[src/rtl/temp_request_gen.sv]
// Heat/cool request generator: hysteresis classification, consecutive-sample
// confirmation and minimum dwell ahead of the heating/cooling controller.
module temp_request_gen #(
    parameter int W         = 10,
    parameter int HYST      = 4,
    parameter int CONFIRM   = 3,
    parameter int MIN_DWELL = 16
) (
    input  logic         clock,
    input  logic         rst,
    input  logic         sample_valid,
    input  logic [W-1:0] target,
    input  logic [W-1:0] ambient,
    output logic         A,
    output logic         B
);

    localparam int CW = $clog2(CONFIRM + 1);
    localparam int DW = (MIN_DWELL > 0) ? $clog2(MIN_DWELL + 1) : 1;

    localparam logic [CW-1:0]       CONFIRM_V = CW'(CONFIRM);
    localparam logic [DW-1:0]       DWELL_V   = DW'(MIN_DWELL);
    localparam logic signed [W:0]   HYST_P    = (W+1)'(HYST);
    localparam logic signed [W:0]   HYST_N    = -HYST_P;

    typedef enum logic [1:0] {
        IDLE = 2'd0,
        HEAT = 2'd1,
        COOL = 2'd2
    } state_t;

    typedef enum logic [1:0] {
        CLS_NONE = 2'd0,
        CLS_COLD = 2'd1,
        CLS_HOT  = 2'd2,
        CLS_EXIT = 2'd3
    } cls_t;

    typedef enum logic {
        DIR_COLD = 1'b0,
        DIR_HOT  = 1'b1
    } dir_t;

    state_t         state_q, state_d;
    dir_t           dir_q, dir_d;
    logic [CW-1:0]  cnt_q, cnt_d;
    logic [DW-1:0]  dwell_q, dwell_d;
    logic           a_q, a_d;
    logic           b_q, b_d;

    logic signed [W:0] diff;
    cls_t              cls;
    dir_t              sample_dir;
    logic              fire;
    logic [CW-1:0]     cnt_inc;

    assign diff       = $signed({1'b0, ambient}) - $signed({1'b0, target});
    assign sample_dir = (cls == CLS_HOT) ? DIR_HOT : DIR_COLD;
    assign fire       = (cnt_q == CONFIRM_V) && (dwell_q == '0);
    assign cnt_inc    = (cnt_q == CONFIRM_V) ? cnt_q : cnt_q + CW'(1);

    // Classification thresholds depend on which state we are trying to leave.
    always_comb begin
        cls = CLS_NONE;
        case (state_q)
            IDLE: begin
                if (diff < HYST_N) begin
                    cls = CLS_COLD;
                end else if (diff > HYST_P) begin
                    cls = CLS_HOT;
                end
            end
            HEAT: begin
                if (!diff[W]) begin
                    cls = CLS_EXIT;
                end
            end
            COOL: begin
                if (diff[W] || (diff == '0)) begin
                    cls = CLS_EXIT;
                end
            end
            default: cls = CLS_NONE;
        endcase
    end

    always_comb begin
        state_d = state_q;
        dir_d   = dir_q;
        cnt_d   = cnt_q;
        dwell_d = dwell_q;

        case (state_q)
            IDLE: begin
                if (fire) begin
                    state_d = (dir_q == DIR_HOT) ? COOL : HEAT;
                end
            end
            HEAT, COOL: begin
                if (fire) begin
                    state_d = IDLE;
                end
            end
            default: state_d = IDLE;
        endcase

        // A sample arriving on the edge that changes state is dropped.
        if (state_d != state_q) begin
            cnt_d   = '0;
            dwell_d = DWELL_V;
        end else begin
            if (dwell_q != '0) begin
                dwell_d = dwell_q - DW'(1);
            end
            if (sample_valid) begin
                case (cls)
                    CLS_COLD, CLS_HOT: begin
                        if (sample_dir == dir_q) begin
                            cnt_d = cnt_inc;
                        end else begin
                            cnt_d = CW'(1);
                            dir_d = sample_dir;
                        end
                    end
                    CLS_EXIT: cnt_d = cnt_inc;
                    default:  cnt_d = '0;
                endcase
            end
        end

        a_d = (state_d == HEAT);
        b_d = (state_d == COOL);
    end

    always_ff @(posedge clock or negedge rst) begin
        if (!rst) begin
            state_q <= IDLE;
            dir_q   <= DIR_COLD;
            cnt_q   <= '0;
            dwell_q <= '0;
            a_q     <= 1'b0;
            b_q     <= 1'b0;
        end else begin
            state_q <= state_d;
            dir_q   <= dir_d;
            cnt_q   <= cnt_d;
            dwell_q <= dwell_d;
            a_q     <= a_d;
            b_q     <= b_d;
        end
    end

    assign A = a_q;
    assign B = b_q;

endmodule

[config.mk]
export PLATFORM = ihp-sg13g2
export DESIGN_NAME = temp_request_gen
export DESIGN_NICKNAME = d
export VERILOG_FILES = /design/src/rtl/temp_request_gen.sv
export SDC_FILE = /design/constraint.sdc
export NUM_CORES = 1
export LEC_CHECK = 0
export BUFFER_PORTS_ARGS = -buffer_cell sg13g2_buf_2
export CAP_MARGIN = 20
export CORE_MARGIN = 25
export CORE_UTILIZATION = 55
export CTS_CLUSTER_SIZE = 6
export DETAILED_ROUTE_END_ITERATION = 10
export HOLD_SLACK_MARGIN = 0.1
export PLACE_DENSITY_LB_ADDON = 0.3
export SLEW_MARGIN = 20
export SYNTH_ARGS = -nofsm -noshare
export SYNTH_HDL_FRONTEND = slang
export SYNTH_SLANG_ARGS = --single-unit
[constraint.sdc]
create_clock -name clock -period 2.7 [get_ports clock]
set_input_delay 0.54 -clock clock [delete_from_list [all_inputs] [get_ports clock]]
set_output_delay 0.54 -clock clock [all_outputs]
set_load 0.02 [all_outputs]
==> impl_results.html, run 1 <==
<table>
<tr><th>Metric</th><th>Value</th></tr>
<tr><th colspan="2">Status</th></tr>
<tr><td>Run status</td><td>finished clean</td></tr>
<tr><th colspan="2">Die</th></tr>
<tr><td>Die Span Y</td><td>114 µm</td></tr>
<tr><td>Initial Utilization</td><td>59.0%</td></tr>
<tr><td>Die W</td><td>114 µm</td></tr>
<tr><td>Die area</td><td>around 13000 µm²</td></tr>
<tr><td>TAP cells</td><td>0</td></tr>
<tr><td>Std-Cell Rows</td><td>16</td></tr>
<tr><td>Count of boundary I/O pins</td><td>25</td></tr>
<tr><td>Area of the placeable core</td><td>3860 µm²</td></tr>
<tr><th colspan="2">Power</th></tr>
<tr><td>Reg power frac</td><td>between 50% and 60%</td></tr>
<tr><td>Leakage dissipation</td><td>0.0944 µW</td></tr>
<tr><td>Internal power</td><td>between 400 and 500 µW</td></tr>
<tr><td>Switching power share of the total</td><td>33.8%</td></tr>
<tr><td>Power share of the clock group</td><td>a little over 8%</td></tr>
<tr><td>Post-route total power</td><td>between 600 and 700 µW</td></tr>
<tr><td>Total power density per cell area</td><td>around 260 nW/µm²</td></tr>
<tr><td>Net switching power of the design</td><td>roughly 220 µW</td></tr>
<tr><td>Combinational share of power</td><td>40.6%</td></tr>
<tr><td>IR Drop Worst-Case VDD</td><td>0.00490 V</td></tr>
<tr><th colspan="2">Routing</th></tr>
<tr><td>Drt wl/cell</td><td>22.3 µm</td></tr>
<tr><td>Mean number of vias per cell</td><td>6.77</td></tr>
<tr><td>Total length of routed wires</td><td>approximately 5 mm</td></tr>
<tr><td>Drt first-iter violations</td><td>293</td></tr>
<tr><td>Number of detailed-route iterations in the first pass</td><td>4</td></tr>
<tr><td>Via count</td><td>1510</td></tr>
<tr><td># DRC</td><td>0</td></tr>
<tr><td>Antenna viol nets, final</td><td>0</td></tr>
<tr><th colspan="2">Worst setup path</th></tr>
<tr><td>Worst r2r path cells</td><td>7</td></tr>
<tr><td>Worst Path Required</td><td>2730 ps</td></tr>
<tr><td>Category of the most critical setup path</td><td>input pin to register</td></tr>
<tr><td>Max FO, Critical Path</td><td>5</td></tr>
<tr><td>FF-to-FF setup slack</td><td>1170 ps</td></tr>
<tr><td>CP Data Arrival Time</td><td>2380 ps</td></tr>
<tr><td>Category of the worst setup path launch point</td><td>input pin</td></tr>
<tr><td>Nature of the critical path endpoint</td><td>register</td></tr>
<tr><td>Reg-to-reg endpoint</td><td>cnt_q[0]</td></tr>
<tr><td>Reg-to-reg critical path startpoint</td><td>dwell_q[0]</td></tr>
<tr><th colspan="2">Timing</th></tr>
<tr><td>Final hold vios</td><td>0</td></tr>
<tr><td>Highest achievable clock rate</td><td>426 MHz</td></tr>
<tr><td>Portion of the clock cycle consumed by the worst path in the final layout</td><td>87.0%</td></tr>
<tr><td>Pins over their fanout limit</td><td>0</td></tr>
<tr><td>Worst setup slack after layout</td><td>351 ps</td></tr>
<tr><td>RSZ-0062 raised after global routing</td><td>false</td></tr>
<tr><td>Number of pins with negative max-slew slack in the final report</td><td>0</td></tr>
<tr><td>Number of endpoints failing setup at the final stage</td><td>0</td></tr>
<tr><td>Worst slew slack as a fraction of its limit</td><td>87.9%</td></tr>
<tr><td>Final worst clock skew</td><td>approximately 3.2 ps</td></tr>
<tr><td>TNS Setup</td><td>0 ps</td></tr>
<tr><td>Worst Tran Pin Value</td><td>approximately 300 ps</td></tr>
<tr><td>Minimum clock period</td><td>2350 ps</td></tr>
<tr><th colspan="2">CTS</th></tr>
<tr><td>Post-CTS setup buffer count</td><td>0</td></tr>
<tr><td>CTS Hold Buffers Added</td><td>0</td></tr>
<tr><td>Clock-pin slew on the worst setup and hold paths</td><td>60 ps</td></tr>
<tr><td>TritonCTS clock tree</td><td>done</td></tr>
<tr><td>Number of H-tree levels</td><td>1</td></tr>
<tr><td>Clock network latency to the later pin of the worst-skew pair</td><td>170 ps</td></tr>
<tr><td>Number of buffers created by CTS</td><td>3</td></tr>
<tr><td>Quantity of gates resized following cts</td><td>0</td></tr>
<tr><td>Clk buf depth</td><td>2</td></tr>
<tr><td>Clk sinks</td><td>10</td></tr>
<tr><td>Root buffer cell</td><td>sg13g2_buf_2</td></tr>
<tr><th colspan="2">Logic synthesis</th></tr>
<tr><td>Area fraction of the dominant cell type after synthesis</td><td>21.5%</td></tr>
<tr><td>Average cell area after synthesis</td><td>11.7 µm²</td></tr>
<tr><td>Post-Syn Nets</td><td>approximately 220</td></tr>
<tr><td>Sequential fraction of the synthesis area</td><td>21.5%</td></tr>
<tr><td>Yosys warning total</td><td>1</td></tr>
<tr><td>Number of distinct library cells after synthesis</td><td>30</td></tr>
<tr><td>Library cell with the largest summed area after synthesis</td><td>sg13g2_dfrbpq_1</td></tr>
<tr><td>Number of standard cells after synthesis</td><td>194</td></tr>
<tr><td>Post-synthesis cell area</td><td>2280 µm²</td></tr>
<tr><td>Most used flip-flop cell after synthesis</td><td>sg13g2_dfrbpq_1</td></tr>
<tr><td>Largest cells by area after synthesis</td><td>sg13g2_dfrbpq_1 21%, sg13g2_nor2b_1 6.8%, sg13g2_mux2_1 6.4%, sg13g2_nor2_1 6.1%, sg13g2_o21ai_1 6.0%</td></tr>
<tr><td>Synth Register Bits</td><td>10</td></tr>
<tr><th colspan="2">Placed design</th></tr>
<tr><td>Worst slack at placement</td><td>242 ps</td></tr>
<tr><td>Post-detailed-placement half-perimeter wirelength</td><td>between 4 and 5 mm</td></tr>
<tr><td>Routability Congestion</td><td>0.501</td></tr>
<tr><td>Number of buffer cells added on primary ports</td><td>24</td></tr>
<tr><td>Instance area after placement</td><td>2500 µm²</td></tr>
<tr><th colspan="2">Global route</th></tr>
<tr><td>Congestion Overflow GR</td><td>0</td></tr>
<tr><td>Number of antenna violations at the first check in global routing</td><td>0</td></tr>
<tr><td>Pin count of the biggest net entering global routing</td><td>9</td></tr>
<tr><td>Wire length of the first global-routing pass</td><td>8.22 mm</td></tr>
<tr><td>Number of global-route vias before repair</td><td>around 1400</td></tr>
<tr><td>GRT Util Overall</td><td>5.53%</td></tr>
<tr><th colspan="2">Worst hold path</th></tr>
<tr><td>Path class of the lowest-slack min-delay path</td><td>register to register</td></tr>
<tr><td>End point of the worst hold path</td><td>dwell_q[4]</td></tr>
<tr><td>WHS Path Cells</td><td>2</td></tr>
<tr><td>Beginning of the worst hold path</td><td>dwell_q[4]</td></tr>
<tr><th colspan="2">Finish</th></tr>
<tr><td>Commonest cells after routing, fill and taps aside</td><td>27 x sg13g2_buf_2, 19 x sg13g2_nor2_1, 17 x sg13g2_nor2b_1</td></tr>
<tr><td>ANT cells</td><td>0</td></tr>
<tr><td>Post-route standard cell area excluding fillers</td><td>~2500 µm²</td></tr>
<tr><td>Most frequent standard cell in the layout excluding fill and tap cells</td><td>sg13g2_buf_2</td></tr>
<tr><td>Final layout net count</td><td>248</td></tr>
<tr><td>Utilization after layout</td><td>between 60% and 70%</td></tr>
<tr><td>Ratio of cells with drive above 1 in the final layout</td><td>14.3%</td></tr>
<tr><td>Area overhead of the layout relative to synthesis</td><td>10.7%</td></tr>
<tr><th colspan="2">Job</th></tr>
<tr><td>Number of max-cap violations</td><td>0</td></tr>
</table>
[logic make-up after synthesis]
group / Yosys count / share of synthesized area [%]
multiplexers: 8 / 6.37
AO/OA/AOI/OAI: 40 / 18.2
buffers and inverters: 16 / 4.70
AND/OR/NAND/NOR: 117 / 47.4
flip-flops: 10 / 21.5
XOR/XNOR: 3 / 1.91
[worst max-delay path, cell delays in order]
cell,delay [ps]
sg13g2_buf_2,60
sg13g2_nand2b_2,130
sg13g2_a21o_1,130
sg13g2_a221oi_1,240
sg13g2_nor2_2,120
sg13g2_a22oi_1,170
sg13g2_nand4_1,270
sg13g2_and2_1,150
sg13g2_a221oi_1,280
sg13g2_a21oi_1,130
sg13g2_a221oi_1,160
[how the worst max path moves through the flow]
stage	end	slack (ps)	startpoint	depth (start not counted)
after global placement	cnt_q[1]	410	target[1]	11
after floorplan	cnt_q[1]	580	target[1]	10
after detailed placement	cnt_q[1]	240	target[1]	11
after global routing	cnt_q[1]	160	target[1]	11
final	cnt_q[1]	350	target[1]	11
after CTS	cnt_q[1]	410	target[1]	11
[routing by layer]
metal	up-vias	GRT usage (%)	share of wire, %	routed length [µm]
Metal2	683	14.6	53	2650
Metal4	0	0.369	5.4	271
Metal5	-	0	0	0
Metal3	66	7.99	41	2060
Metal1	761	-	-	-
[area by class of cell]
cell class,count,area (µm²)
multi-input combinational,168,1680
fill,219,1340
sequential,10,490
timing repair buffer,29,254
inverter,13,70.8
clock buffer,3,27.2
[sequential cells by signal, indices dropped and copies added, names as in the netlist]
register,flops
dwell_q,5
cnt_q,2
B,1
dir_q,1
state_q,1
[power by group through the flow]
| stage | clock network, µW | registers (µW) | logic (µW) |
|---|---|---|---|
| floorplan | 0 | 334 | 188 |
| global placement | 0 | 333 | 248 |
| detailed placement | 0 | 337 | 261 |
| CTS | 53.9 | 333 | 263 |
| global route | 60.1 | 340 | 298 |
| finish | 53.8 | 334 | 266 |
[stage by stage]
stage	cells	hold WS [ps]
2_1_floorplan	194	284
3_5_place_dp	220	308
6_report	223	327
5_1_grt	223	354
3_3_place_gp	220	297
4_1_cts	223	325
[cells in the mapped netlist, drive strengths merged, types with 8 or more instances]
| library cell | instances |
|---|---|
| dfrbpq | 10 |
| nor2 | 21 |
| mux2 | 8 |
| nor4 | 8 |
| o21ai | 15 |
| nor2b | 18 |
| nand2b | 11 |
| and2 | 8 |
| a21oi | 13 |
| nand2 | 13 |
| nor3 | 11 |
| nand4 | 10 |
| inv | 13 |
Power figures use the tool's default switching activity.
==> inputs of run 2 (changes only) <==
--- a/config.mk
+++ b/config.mk
@@ -9,6 +9,7 @@
 export CAP_MARGIN = 20
 export CORE_MARGIN = 25
 export CORE_UTILIZATION = 55
+export CTS_BUF_LIST = sg13g2_buf_16
 export CTS_CLUSTER_SIZE = 6
 export DETAILED_ROUTE_END_ITERATION = 10
 export HOLD_SLACK_MARGIN = 0.1
==> impl_results.html, run 2 (same netlist as run 1, synthesis figures left out) <==
<table>
<tr><th>Metric</th><th>Value</th></tr>
<tr><th colspan="2">Power</th></tr>
<tr><td>Internal power</td><td>574 µW (was 433 µW)</td></tr>
<tr><td>Combinational share of power</td><td>32.9% (was 40.6%)</td></tr>
<tr><td>Post-route total power</td><td>812 µW (was 654 µW)</td></tr>
<tr><td>Switching power share of the total</td><td>29.3% (was 33.8%)</td></tr>
<tr><td>Power share of the clock group</td><td>25.8% (was 8.2%)</td></tr>
<tr><td>IR Drop Worst-Case VDD</td><td>0.00243 V (was 0.00490 V)</td></tr>
<tr><td>Net switching power of the design</td><td>238 µW (was 221 µW)</td></tr>
<tr><td>Reg power frac</td><td>41.4% (was 51.1%)</td></tr>
<tr><td>Leakage dissipation</td><td>0.0913 µW (was 0.0944 µW)</td></tr>
<tr><td>Total power density per cell area</td><td>308 nW/µm² (was 259 nW/µm²)</td></tr>
<tr><th colspan="2">Finish</th></tr>
<tr><td>Register with the most flip-flops</td><td>dwell_q (unchanged)</td></tr>
<tr><td>Ratio of cells with drive above 1 in the final layout</td><td>14.3% (unchanged)</td></tr>
<tr><td>Commonest cells after routing, fill and taps aside</td><td>24 x sg13g2_buf_2, 19 x sg13g2_nor2_1, 17 x sg13g2_nor2b_1 (was 27 x sg13g2_buf_2, 19 x sg13g2_nor2_1, 17 x sg13g2_nor2b_1)</td></tr>
<tr><td>Final layout net count</td><td>248 (unchanged)</td></tr>
<tr><td>Area overhead of the layout relative to synthesis</td><td>15.5% (was 10.7%)</td></tr>
<tr><td>Most frequent standard cell in the layout excluding fill and tap cells</td><td>sg13g2_buf_2 (unchanged)</td></tr>
<tr><td>Biggest regs</td><td>dwell_q x5, cnt_q x2 (unchanged)</td></tr>
<tr><td>Max FFs per register</td><td>5 (unchanged)</td></tr>
<tr><td>ANT cells</td><td>0 (unchanged)</td></tr>
<tr><th colspan="2">Timing</th></tr>
<tr><td>Worst slew slack as a fraction of its limit</td><td>87.5% (was 87.9%)</td></tr>
<tr><td>Number of pins with negative max-slew slack in the final report</td><td>0 (unchanged)</td></tr>
<tr><td>Worst Tran Pin Value</td><td>314 ps (was 303 ps)</td></tr>
<tr><td>Pins over their fanout limit</td><td>0 (unchanged)</td></tr>
<tr><td>Portion of the clock cycle consumed by the worst path in the final layout</td><td>88.0% (was 87.0%)</td></tr>
<tr><td>Final worst clock skew</td><td>0.783 ps (was 3.19 ps)</td></tr>
<tr><td>Number of endpoints failing setup at the final stage</td><td>0 (unchanged)</td></tr>
<tr><td>Final hold vios</td><td>0 (unchanged)</td></tr>
<tr><td>RSZ-0062 raised after global routing</td><td>false (unchanged)</td></tr>
<tr><td>TNS Setup</td><td>0 ps (unchanged)</td></tr>
<tr><td>Highest achievable clock rate</td><td>421 MHz (was 426 MHz)</td></tr>
<tr><td>Worst hold margin</td><td>315 ps (was 327 ps)</td></tr>
<tr><td>Minimum clock period</td><td>2380 ps (was 2350 ps)</td></tr>
<tr><th colspan="2">Worst setup path</th></tr>
<tr><td>Worst Path Required</td><td>2680 ps (was 2730 ps)</td></tr>
<tr><td>Worst r2r path cells</td><td>7 (unchanged)</td></tr>
<tr><td>Category of the most critical setup path</td><td>input pin to register (unchanged)</td></tr>
<tr><td>Largest incremental delay on the critical path</td><td>260 ps (was 280 ps)</td></tr>
<tr><td>Crit path top cell by count</td><td>sg13g2_a221oi_1 (unchanged)</td></tr>
<tr><td>Category of the worst setup path launch point</td><td>input pin (unchanged)</td></tr>
<tr><td>Slowest stage cell on the critical path</td><td>sg13g2_nand4_1 (was sg13g2_a221oi_1)</td></tr>
<tr><td>Cell Chain, Critical Path</td><td>buf_2 &gt; nand2b_2 &gt; a21o_1 &gt; a221oi_1 &gt; nor2_2 &gt; a22oi_1 &gt; nand4_1 &gt; and2_1 &gt; a221oi_1 &gt; a21oi_1 &gt; a221oi_1 (unchanged)</td></tr>
<tr><td>CP Data Arrival Time</td><td>2360 ps (was 2380 ps)</td></tr>
<tr><td>Max FO, Critical Path</td><td>5 (unchanged)</td></tr>
<tr><td>FF-to-FF setup slack</td><td>1120 ps (was 1170 ps)</td></tr>
<tr><td>Reg-to-reg critical path startpoint</td><td>dwell_q[0] (unchanged)</td></tr>
<tr><td>Reg-to-reg endpoint</td><td>cnt_q[0] (unchanged)</td></tr>
<tr><td>Nature of the critical path endpoint</td><td>register (unchanged)</td></tr>
<tr><th colspan="2">Die</th></tr>
<tr><td>Initial Utilization</td><td>59.0% (unchanged)</td></tr>
<tr><td>Area of the placeable core</td><td>3860 µm² (unchanged)</td></tr>
<tr><td>Die area</td><td>13100 µm² (unchanged)</td></tr>
<tr><td>Die Span Y</td><td>114 µm (unchanged)</td></tr>
<tr><td>TAP cells</td><td>0 (unchanged)</td></tr>
<tr><td>Std-Cell Rows</td><td>16 (unchanged)</td></tr>
<tr><td>Count of boundary I/O pins</td><td>25 (unchanged)</td></tr>
<tr><td>Die W</td><td>114 µm (unchanged)</td></tr>
<tr><th colspan="2">Worst hold path</th></tr>
<tr><td>WHS Path Cells</td><td>2 (unchanged)</td></tr>
<tr><td>Path class of the lowest-slack min-delay path</td><td>register to register (unchanged)</td></tr>
<tr><td>Beginning of the worst hold path</td><td>dwell_q[4] (unchanged)</td></tr>
<tr><td>End point of the worst hold path</td><td>dwell_q[4] (unchanged)</td></tr>
<tr><th colspan="2">Global route</th></tr>
<tr><td>GRT Util Overall</td><td>5.53% (about the same)</td></tr>
<tr><td>Number of global-route vias before repair</td><td>1444 (was 1429)</td></tr>
<tr><td>Number of antenna violations at the first check in global routing</td><td>0 (unchanged)</td></tr>
<tr><td>Pin count of the biggest net entering global routing</td><td>9 (unchanged)</td></tr>
<tr><td>Wire length of the first global-routing pass</td><td>8.29 mm (was 8.22 mm)</td></tr>
<tr><td>Congestion Overflow GR</td><td>0 (unchanged)</td></tr>
<tr><th colspan="2">CTS</th></tr>
<tr><td>Clk sinks</td><td>10 (unchanged)</td></tr>
<tr><td>Quantity of gates resized following cts</td><td>0 (unchanged)</td></tr>
<tr><td>TritonCTS clock tree</td><td>done (unchanged)</td></tr>
<tr><td>CTS Hold Buffers Added</td><td>0 (unchanged)</td></tr>
<tr><td>Clock network latency to the later pin of the worst-skew pair</td><td>120 ps (was 170 ps)</td></tr>
<tr><td>Number of H-tree levels</td><td>1 (unchanged)</td></tr>
<tr><td>Number of buffers created by CTS</td><td>3 (unchanged)</td></tr>
<tr><td>Post-CTS setup buffer count</td><td>0 (unchanged)</td></tr>
<tr><td>Root buffer cell</td><td>sg13g2_buf_16 (was sg13g2_buf_2)</td></tr>
<tr><td>Clk buf depth</td><td>2 (unchanged)</td></tr>
<tr><td>Clock-pin slew on the worst setup and hold paths</td><td>20 ps (was 60 ps)</td></tr>
<tr><th colspan="2">Placed design</th></tr>
<tr><td>Routability Congestion</td><td>0.501 (unchanged)</td></tr>
<tr><td>Post-detailed-placement half-perimeter wirelength</td><td>4.16 mm (unchanged)</td></tr>
<tr><td>Number of buffer cells added on primary ports</td><td>24 (unchanged)</td></tr>
<tr><th colspan="2">Routing</th></tr>
<tr><td>Total length of routed wires</td><td>5.03 mm (was 4.98 mm)</td></tr>
<tr><td># DRC</td><td>0 (unchanged)</td></tr>
<tr><td>Via count</td><td>1525 (was 1510)</td></tr>
<tr><td>Drt wl/cell</td><td>22.5 µm (was 22.3 µm)</td></tr>
<tr><td>Drt first-iter violations</td><td>221 (was 293)</td></tr>
<tr><td>Mean number of vias per cell</td><td>6.84 (was 6.77)</td></tr>
<tr><td>Antenna viol nets, final</td><td>0 (unchanged)</td></tr>
<tr><td>Number of detailed-route iterations in the first pass</td><td>4 (unchanged)</td></tr>
<tr><th colspan="2">Job</th></tr>
<tr><td>Number of max-cap violations</td><td>0 (unchanged)</td></tr>
<tr><th colspan="2">Status</th></tr>
<tr><td>Run status</td><td>finished clean (unchanged)</td></tr>
</table>
## run 2: cell types whose count changed in the layout (fill, tap and decap cells not counted)
cell	before	now
sg13g2_buf_2	27	24
sg13g2_buf_16	0	3
## run 2: per-stage QoR
stage                     worst slack (ps)  cell area, µm²  instances  util (%)
after global placement                 409            2500        220      64.7
after CTS                              391            2630        223      68.2
final                                  323            2630        223      68.2
after detailed placement               242            2500        220      64.7
after floorplan                        584            2280        194         -
after global routing                   117            2630        223      68.2
## run 2: power by group through the flow
stage	logic (µW)	registers [µW]	clock network, µW
floorplan	188	334	0
finish	267	336	209
global route	300	342	217
global placement	248	333	0
detailed placement	261	337	0
CTS	264	335	210
## run 2: worst max path at each step
stage,start,to,slack [ps],cells past startpoint
after floorplan,target[1],cnt_q[1],580,10
after global placement,target[1],cnt_q[1],410,11
after detailed placement,target[1],cnt_q[1],240,11
after CTS,target[1],cnt_q[1],390,11
after global routing,target[1],cnt_q[0],120,11
final,target[1],cnt_q[1],320,11
## run 2: metal layers
| metal | global-route usage, % | wire length [µm] | vias up |
|---|---|---|---|
| Metal3 | 7.94 | 2020 | 90 |
| Metal4 | 0.369 | 361 | 0 |
| Metal5 | 0 | 0 | - |
| Metal1 | - | - | 762 |
| Metal2 | 14.7 | 2650 | 673 |
## run 2: area by class of cell
cell class	instances	area, µm²
Clock buffer	3	136
Fill cell	208	1230
Inverter	13	70.8
Multi-Input combinational cell	168	1680
Sequential cell	10	490
Timing Repair Buffer	29	254
## run 2: worst max-delay path, delay by kind of cell
family,cells,cell delay [ps]
AO/OA/AOI/OAI,6,1090
buffers and inverters,1,60
AND/OR/NAND/NOR,4,660
==> inputs of run 3 (changes only) <==
--- a/config.mk
+++ b/config.mk
@@ -5,13 +5,14 @@
 export SDC_FILE = /design/constraint.sdc
 export NUM_CORES = 1
 export LEC_CHECK = 0
+export ABC_AREA = 1
 export BUFFER_PORTS_ARGS = -buffer_cell sg13g2_buf_2
 export CAP_MARGIN = 20
-export CORE_MARGIN = 25
-export CORE_UTILIZATION = 55
+export CORE_AREA = 25 25 88 91
 export CTS_BUF_LIST = sg13g2_buf_16
 export CTS_CLUSTER_SIZE = 6
 export DETAILED_ROUTE_END_ITERATION = 10
+export DIE_AREA = 0 0 113 116
 export HOLD_SLACK_MARGIN = 0.1
 export PLACE_DENSITY_LB_ADDON = 0.3
 export SLEW_MARGIN = 20
==> constraint.sdc (replaced) <==
create_clock -name clock -period 2.7 [get_ports clock]
set_input_delay 0.27 -clock clock [delete_from_list [all_inputs] [get_ports clock]]
set_output_delay 0.27 -clock clock [all_outputs]
set_load 0.02 [all_outputs]
==> impl_results.html, run 3 <==
<table>
<tr><th>Metric</th><th>Value</th></tr>
<tr><th colspan="2">Status</th></tr>
<tr><td>Run status</td><td>finished clean (unchanged)</td></tr>
<tr><th colspan="2">Die</th></tr>
<tr><td>Die W</td><td>113 µm (was 114 µm)</td></tr>
<tr><td>Die area</td><td>13100 µm² (about the same)</td></tr>
<tr><td>Std-Cell Rows</td><td>17 (was 16)</td></tr>
<tr><td>Area of the placeable core</td><td>4010 µm² (was 3860 µm²)</td></tr>
<tr><td>Die Span Y</td><td>116 µm (was 114 µm)</td></tr>
<tr><td>Initial Utilization</td><td>45.4% (was 59.0%)</td></tr>
<tr><td>Count of boundary I/O pins</td><td>25 (unchanged)</td></tr>
<tr><td>TAP cells</td><td>0 (unchanged)</td></tr>
<tr><th colspan="2">Worst setup path</th></tr>
<tr><td>Worst Path Required</td><td>2710 ps (was 2680 ps)</td></tr>
<tr><td>Worst r2r path cells</td><td>12 (was 7)</td></tr>
<tr><td>Category of the worst setup path launch point</td><td>input pin (unchanged)</td></tr>
<tr><td>FF-to-FF setup slack</td><td>1300 ps (was 1120 ps)</td></tr>
<tr><td>Nature of the critical path endpoint</td><td>register (unchanged)</td></tr>
<tr><td>Max FO, Critical Path</td><td>3 (was 5)</td></tr>
<tr><td>CP Data Arrival Time</td><td>1750 ps (was 2360 ps)</td></tr>
<tr><td>Category of the most critical setup path</td><td>input pin to register (unchanged)</td></tr>
<tr><th colspan="2">Routing</th></tr>
<tr><td>Antenna viol nets, final</td><td>0 (unchanged)</td></tr>
<tr><td>Drt wl/cell</td><td>17.0 µm (was 22.5 µm)</td></tr>
<tr><td>Mean number of vias per cell</td><td>5.16 (was 6.84)</td></tr>
<tr><td>Total length of routed wires</td><td>3.14 mm (was 5.03 mm)</td></tr>
<tr><td>Number of detailed-route iterations in the first pass</td><td>4 (unchanged)</td></tr>
<tr><td>Via count</td><td>955 (was 1525)</td></tr>
<tr><td>Drt first-iter violations</td><td>34 (was 221)</td></tr>
<tr><td># DRC</td><td>0 (unchanged)</td></tr>
<tr><th colspan="2">Finish</th></tr>
<tr><td>Final Instance Count excl. Fillers</td><td>185 (was 223)</td></tr>
<tr><td>Utilization after layout</td><td>54.4% (was 68.2%)</td></tr>
<tr><td>Max FFs per register</td><td>5 (unchanged)</td></tr>
<tr><td>Register with the most flip-flops</td><td>dwell_q (unchanged)</td></tr>
<tr><td>Ratio of cells with drive above 1 in the final layout</td><td>31.4% (was 14.3%)</td></tr>
<tr><td>Number of filler instances in the final layout</td><td>257 (was 208)</td></tr>
<tr><td>Most frequent standard cell in the layout excluding fill and tap cells</td><td>sg13g2_nand2_1 (was sg13g2_buf_2)</td></tr>
<tr><td>Area overhead of the layout relative to synthesis</td><td>19.8% (was 15.5%)</td></tr>
<tr><td>Commonest cells after routing, fill and taps aside</td><td>29 x sg13g2_nand2_1, 24 x sg13g2_buf_2, 22 x sg13g2_nand2_2 (was 24 x sg13g2_buf_2, 19 x sg13g2_nor2_1, 17 x sg13g2_nor2b_1)</td></tr>
<tr><td>ANT cells</td><td>0 (unchanged)</td></tr>
<tr><td>Final layout net count</td><td>210 (was 248)</td></tr>
<tr><td>Biggest regs</td><td>dwell_q x5, cnt_q x2 (unchanged)</td></tr>
<tr><th colspan="2">Timing</th></tr>
<tr><td>Pins over their fanout limit</td><td>0 (unchanged)</td></tr>
<tr><td>Number of pins with negative max-slew slack in the final report</td><td>0 (unchanged)</td></tr>
<tr><td>TNS Setup</td><td>0 ps (unchanged)</td></tr>
<tr><td>Worst hold margin</td><td>287 ps (was 315 ps)</td></tr>
<tr><td>Worst Tran Pin Value</td><td>171 ps (was 314 ps)</td></tr>
<tr><td>Highest achievable clock rate</td><td>572 MHz (was 421 MHz)</td></tr>
<tr><td>Worst setup slack after layout</td><td>952 ps (was 323 ps)</td></tr>
<tr><td>Number of endpoints failing setup at the final stage</td><td>0 (unchanged)</td></tr>
<tr><td>Worst slew slack as a fraction of its limit</td><td>93.2% (was 87.5%)</td></tr>
<tr><td>Final worst clock skew</td><td>1.72 ps (was 0.783 ps)</td></tr>
<tr><td>Final hold vios</td><td>0 (unchanged)</td></tr>
<tr><td>RSZ-0062 raised after global routing</td><td>false (unchanged)</td></tr>
<tr><td>Portion of the clock cycle consumed by the worst path in the final layout</td><td>64.7% (was 88.0%)</td></tr>
<tr><td>Minimum clock period</td><td>1750 ps (was 2380 ps)</td></tr>
<tr><th colspan="2">Placed design</th></tr>
<tr><td>Worst slack at placement</td><td>834 ps (was 242 ps)</td></tr>
<tr><td>Post-detailed-placement half-perimeter wirelength</td><td>2.73 mm (was 4.16 mm)</td></tr>
<tr><td>Number of buffer cells added on primary ports</td><td>24 (unchanged)</td></tr>
<tr><td>Inst Count DP</td><td>182 (was 220)</td></tr>
<tr><td>Routability Congestion</td><td>0.478 (was 0.501)</td></tr>
<tr><th colspan="2">Logic synthesis</th></tr>
<tr><td>Area fraction of the dominant cell type after synthesis</td><td>26.9% (was 21.5%)</td></tr>
<tr><td>Largest cells by area after synthesis</td><td>sg13g2_dfrbpq_1 27%, sg13g2_nand2_2 13%, sg13g2_nand2_1 12%, sg13g2_xnor2_1 8.0%, sg13g2_inv_1 6.0% (was sg13g2_dfrbpq_1 21%, sg13g2_nor2b_1 6.8%, sg13g2_mux2_1 6.4%, sg13g2_nor2_1 6.1%, sg13g2_o21ai_1 6.0%)</td></tr>
<tr><td>Library cell with the largest summed area after synthesis</td><td>sg13g2_dfrbpq_1 (unchanged)</td></tr>
<tr><td>Yosys warning total</td><td>1 (unchanged)</td></tr>
<tr><td>Most frequent cells after synthesis</td><td>29 x sg13g2_nand2_1, 22 x sg13g2_nand2_2, 20 x sg13g2_inv_1 (was 19 x sg13g2_nor2_1, 17 x sg13g2_nor2b_1, 15 x sg13g2_o21ai_1)</td></tr>
<tr><td>Synth Register Bits</td><td>10 (unchanged)</td></tr>
<tr><td>Number of standard cells after synthesis</td><td>157 (was 194)</td></tr>
<tr><td>Average cell area after synthesis</td><td>11.6 µm² (was 11.7 µm²)</td></tr>
<tr><td>Post-synthesis cell area</td><td>1820 µm² (was 2280 µm²)</td></tr>
<tr><td>Sequential fraction of the synthesis area</td><td>26.9% (was 21.5%)</td></tr>
<tr><td>Most used flip-flop cell after synthesis</td><td>sg13g2_dfrbpq_1 (unchanged)</td></tr>
<tr><td>Most frequent cell after synthesis</td><td>sg13g2_nand2_1 (was sg13g2_nor2_1)</td></tr>
<tr><td>Post-Syn Nets</td><td>180 (was 217)</td></tr>
<tr><td>Number of distinct library cells after synthesis</td><td>22 (was 30)</td></tr>
<tr><th colspan="2">Global route</th></tr>
<tr><td>Number of global-route vias before repair</td><td>995 (was 1444)</td></tr>
<tr><td>GRT Util Overall</td><td>3.53% (was 5.53%)</td></tr>
<tr><td>Wire length of the first global-routing pass</td><td>5.31 mm (was 8.29 mm)</td></tr>
<tr><td>Congestion Overflow GR</td><td>0 (unchanged)</td></tr>
<tr><td>Number of antenna violations at the first check in global routing</td><td>0 (unchanged)</td></tr>
<tr><td>Pin count of the biggest net entering global routing</td><td>7 (was 9)</td></tr>
<tr><th colspan="2">CTS</th></tr>
<tr><td>Clock network latency to the later pin of the worst-skew pair</td><td>120 ps (about the same)</td></tr>
<tr><td>Clk sinks</td><td>10 (unchanged)</td></tr>
<tr><td>Number of H-tree levels</td><td>1 (unchanged)</td></tr>
<tr><td>Clk buf depth</td><td>2 (unchanged)</td></tr>
<tr><td>Quantity of gates resized following cts</td><td>0 (unchanged)</td></tr>
<tr><td>Root buffer cell</td><td>sg13g2_buf_16 (unchanged)</td></tr>
<tr><td>TritonCTS clock tree</td><td>done (unchanged)</td></tr>
<tr><td>Clock-pin slew on the worst setup and hold paths</td><td>20 ps (about the same)</td></tr>
<tr><td>CTS Hold Buffers Added</td><td>0 (unchanged)</td></tr>
<tr><td>Number of buffers created by CTS</td><td>3 (unchanged)</td></tr>
<tr><td>Post-CTS setup buffer count</td><td>0 (unchanged)</td></tr>
<tr><th colspan="2">Job</th></tr>
<tr><td>Number of max-cap violations</td><td>0 (unchanged)</td></tr>
<tr><th colspan="2">Power</th></tr>
<tr><td>Leakage dissipation</td><td>0.124 µW (was 0.0913 µW)</td></tr>
<tr><td>Total power density per cell area</td><td>348 nW/µm² (was 308 nW/µm²)</td></tr>
<tr><td>IR Drop Worst-Case VDD</td><td>0.00250 V (was 0.00243 V)</td></tr>
<tr><th colspan="2">Worst hold path</th></tr>
<tr><td>WHS Path Cells</td><td>1 (was 2)</td></tr>
<tr><td>Path class of the lowest-slack min-delay path</td><td>register to register (unchanged)</td></tr>
</table>
==> run 3: metal layers <==
metal	wire length (µm)	vias to the layer above	global-route usage (%)
Metal1	-	553	-
Metal2	1830	394	9.14
Metal3	1260	8	5.35
Metal5	0	-	0
Metal4	50	0	0
==> run 3: final cells by class <==
type	count	area [µm²]	share of cell area (%)
Clock buffer	3	136	6.24
Timing Repair Buffer	25	225	10.3
Inverter	21	116	5.32
Sequential cell	10	490	22.5
Multi-Input combinational cell	126	1210	55.7
==> run 3: critical path, cell delays in order <==
cell and delay (ps):
sg13g2_buf_2 60, sg13g2_xnor2_1 160, sg13g2_nand2_2 90, sg13g2_nand2_2 50
sg13g2_nand2_2 50, sg13g2_nand2_2 40, sg13g2_nand2_2 50, sg13g2_nand2_2 40
sg13g2_nand3_1 100, sg13g2_nand2_2 60, sg13g2_xor2_1 140, sg13g2_nand2_2 70
sg13g2_a21oi_2 70, sg13g2_nand3_1 130, sg13g2_a21oi_1 130, sg13g2_nor2b_2 130
sg13g2_nor2_2 50, sg13g2_nand2_2 40, sg13g2_nand2_2 30
==> run 3: path summary, 6_finish.rpt <==
path | start | to
min in group asynchronous | rst | state_q[0]
worst max-delay path | target[2] | cnt_q[1]
worst min-delay path | dwell_q[2] | dwell_q[2]
worst min register to register | dwell_q[2] | dwell_q[2]
max in group asynchronous | rst | dwell_q[1]
worst max register to register | dwell_q[2] | dir_q
==> run 3: report_power, final <==
group	switching, µW	internal, µW	total (µW)
Clock	46.1	161	208
Sequential	28.4	287	315
Combinational	133	103	235
Total	207	551	758
==> run 3: cells by family (layout without fill, tap and decap cells) <==
| logic type | after synthesis | count (layout) | synth area share, % |
|---|---|---|---|
| compound gates | 17 | 17 | 9.47 |
| simple gates | 97 | 97 | 47.7 |
| buf+inv | 21 | 49 | 6.38 |
| xor+xnor | 12 | 12 | 9.57 |
| flops | 10 | 10 | 26.9 |
==> run 3: stage by stage <==
step	cell area, µm²	total power [µW]
CTS	2180	764
detailed placement	2040	553
global placement	2040	541
finish	2180	758
global route	2180	805
floorplan	1820	495
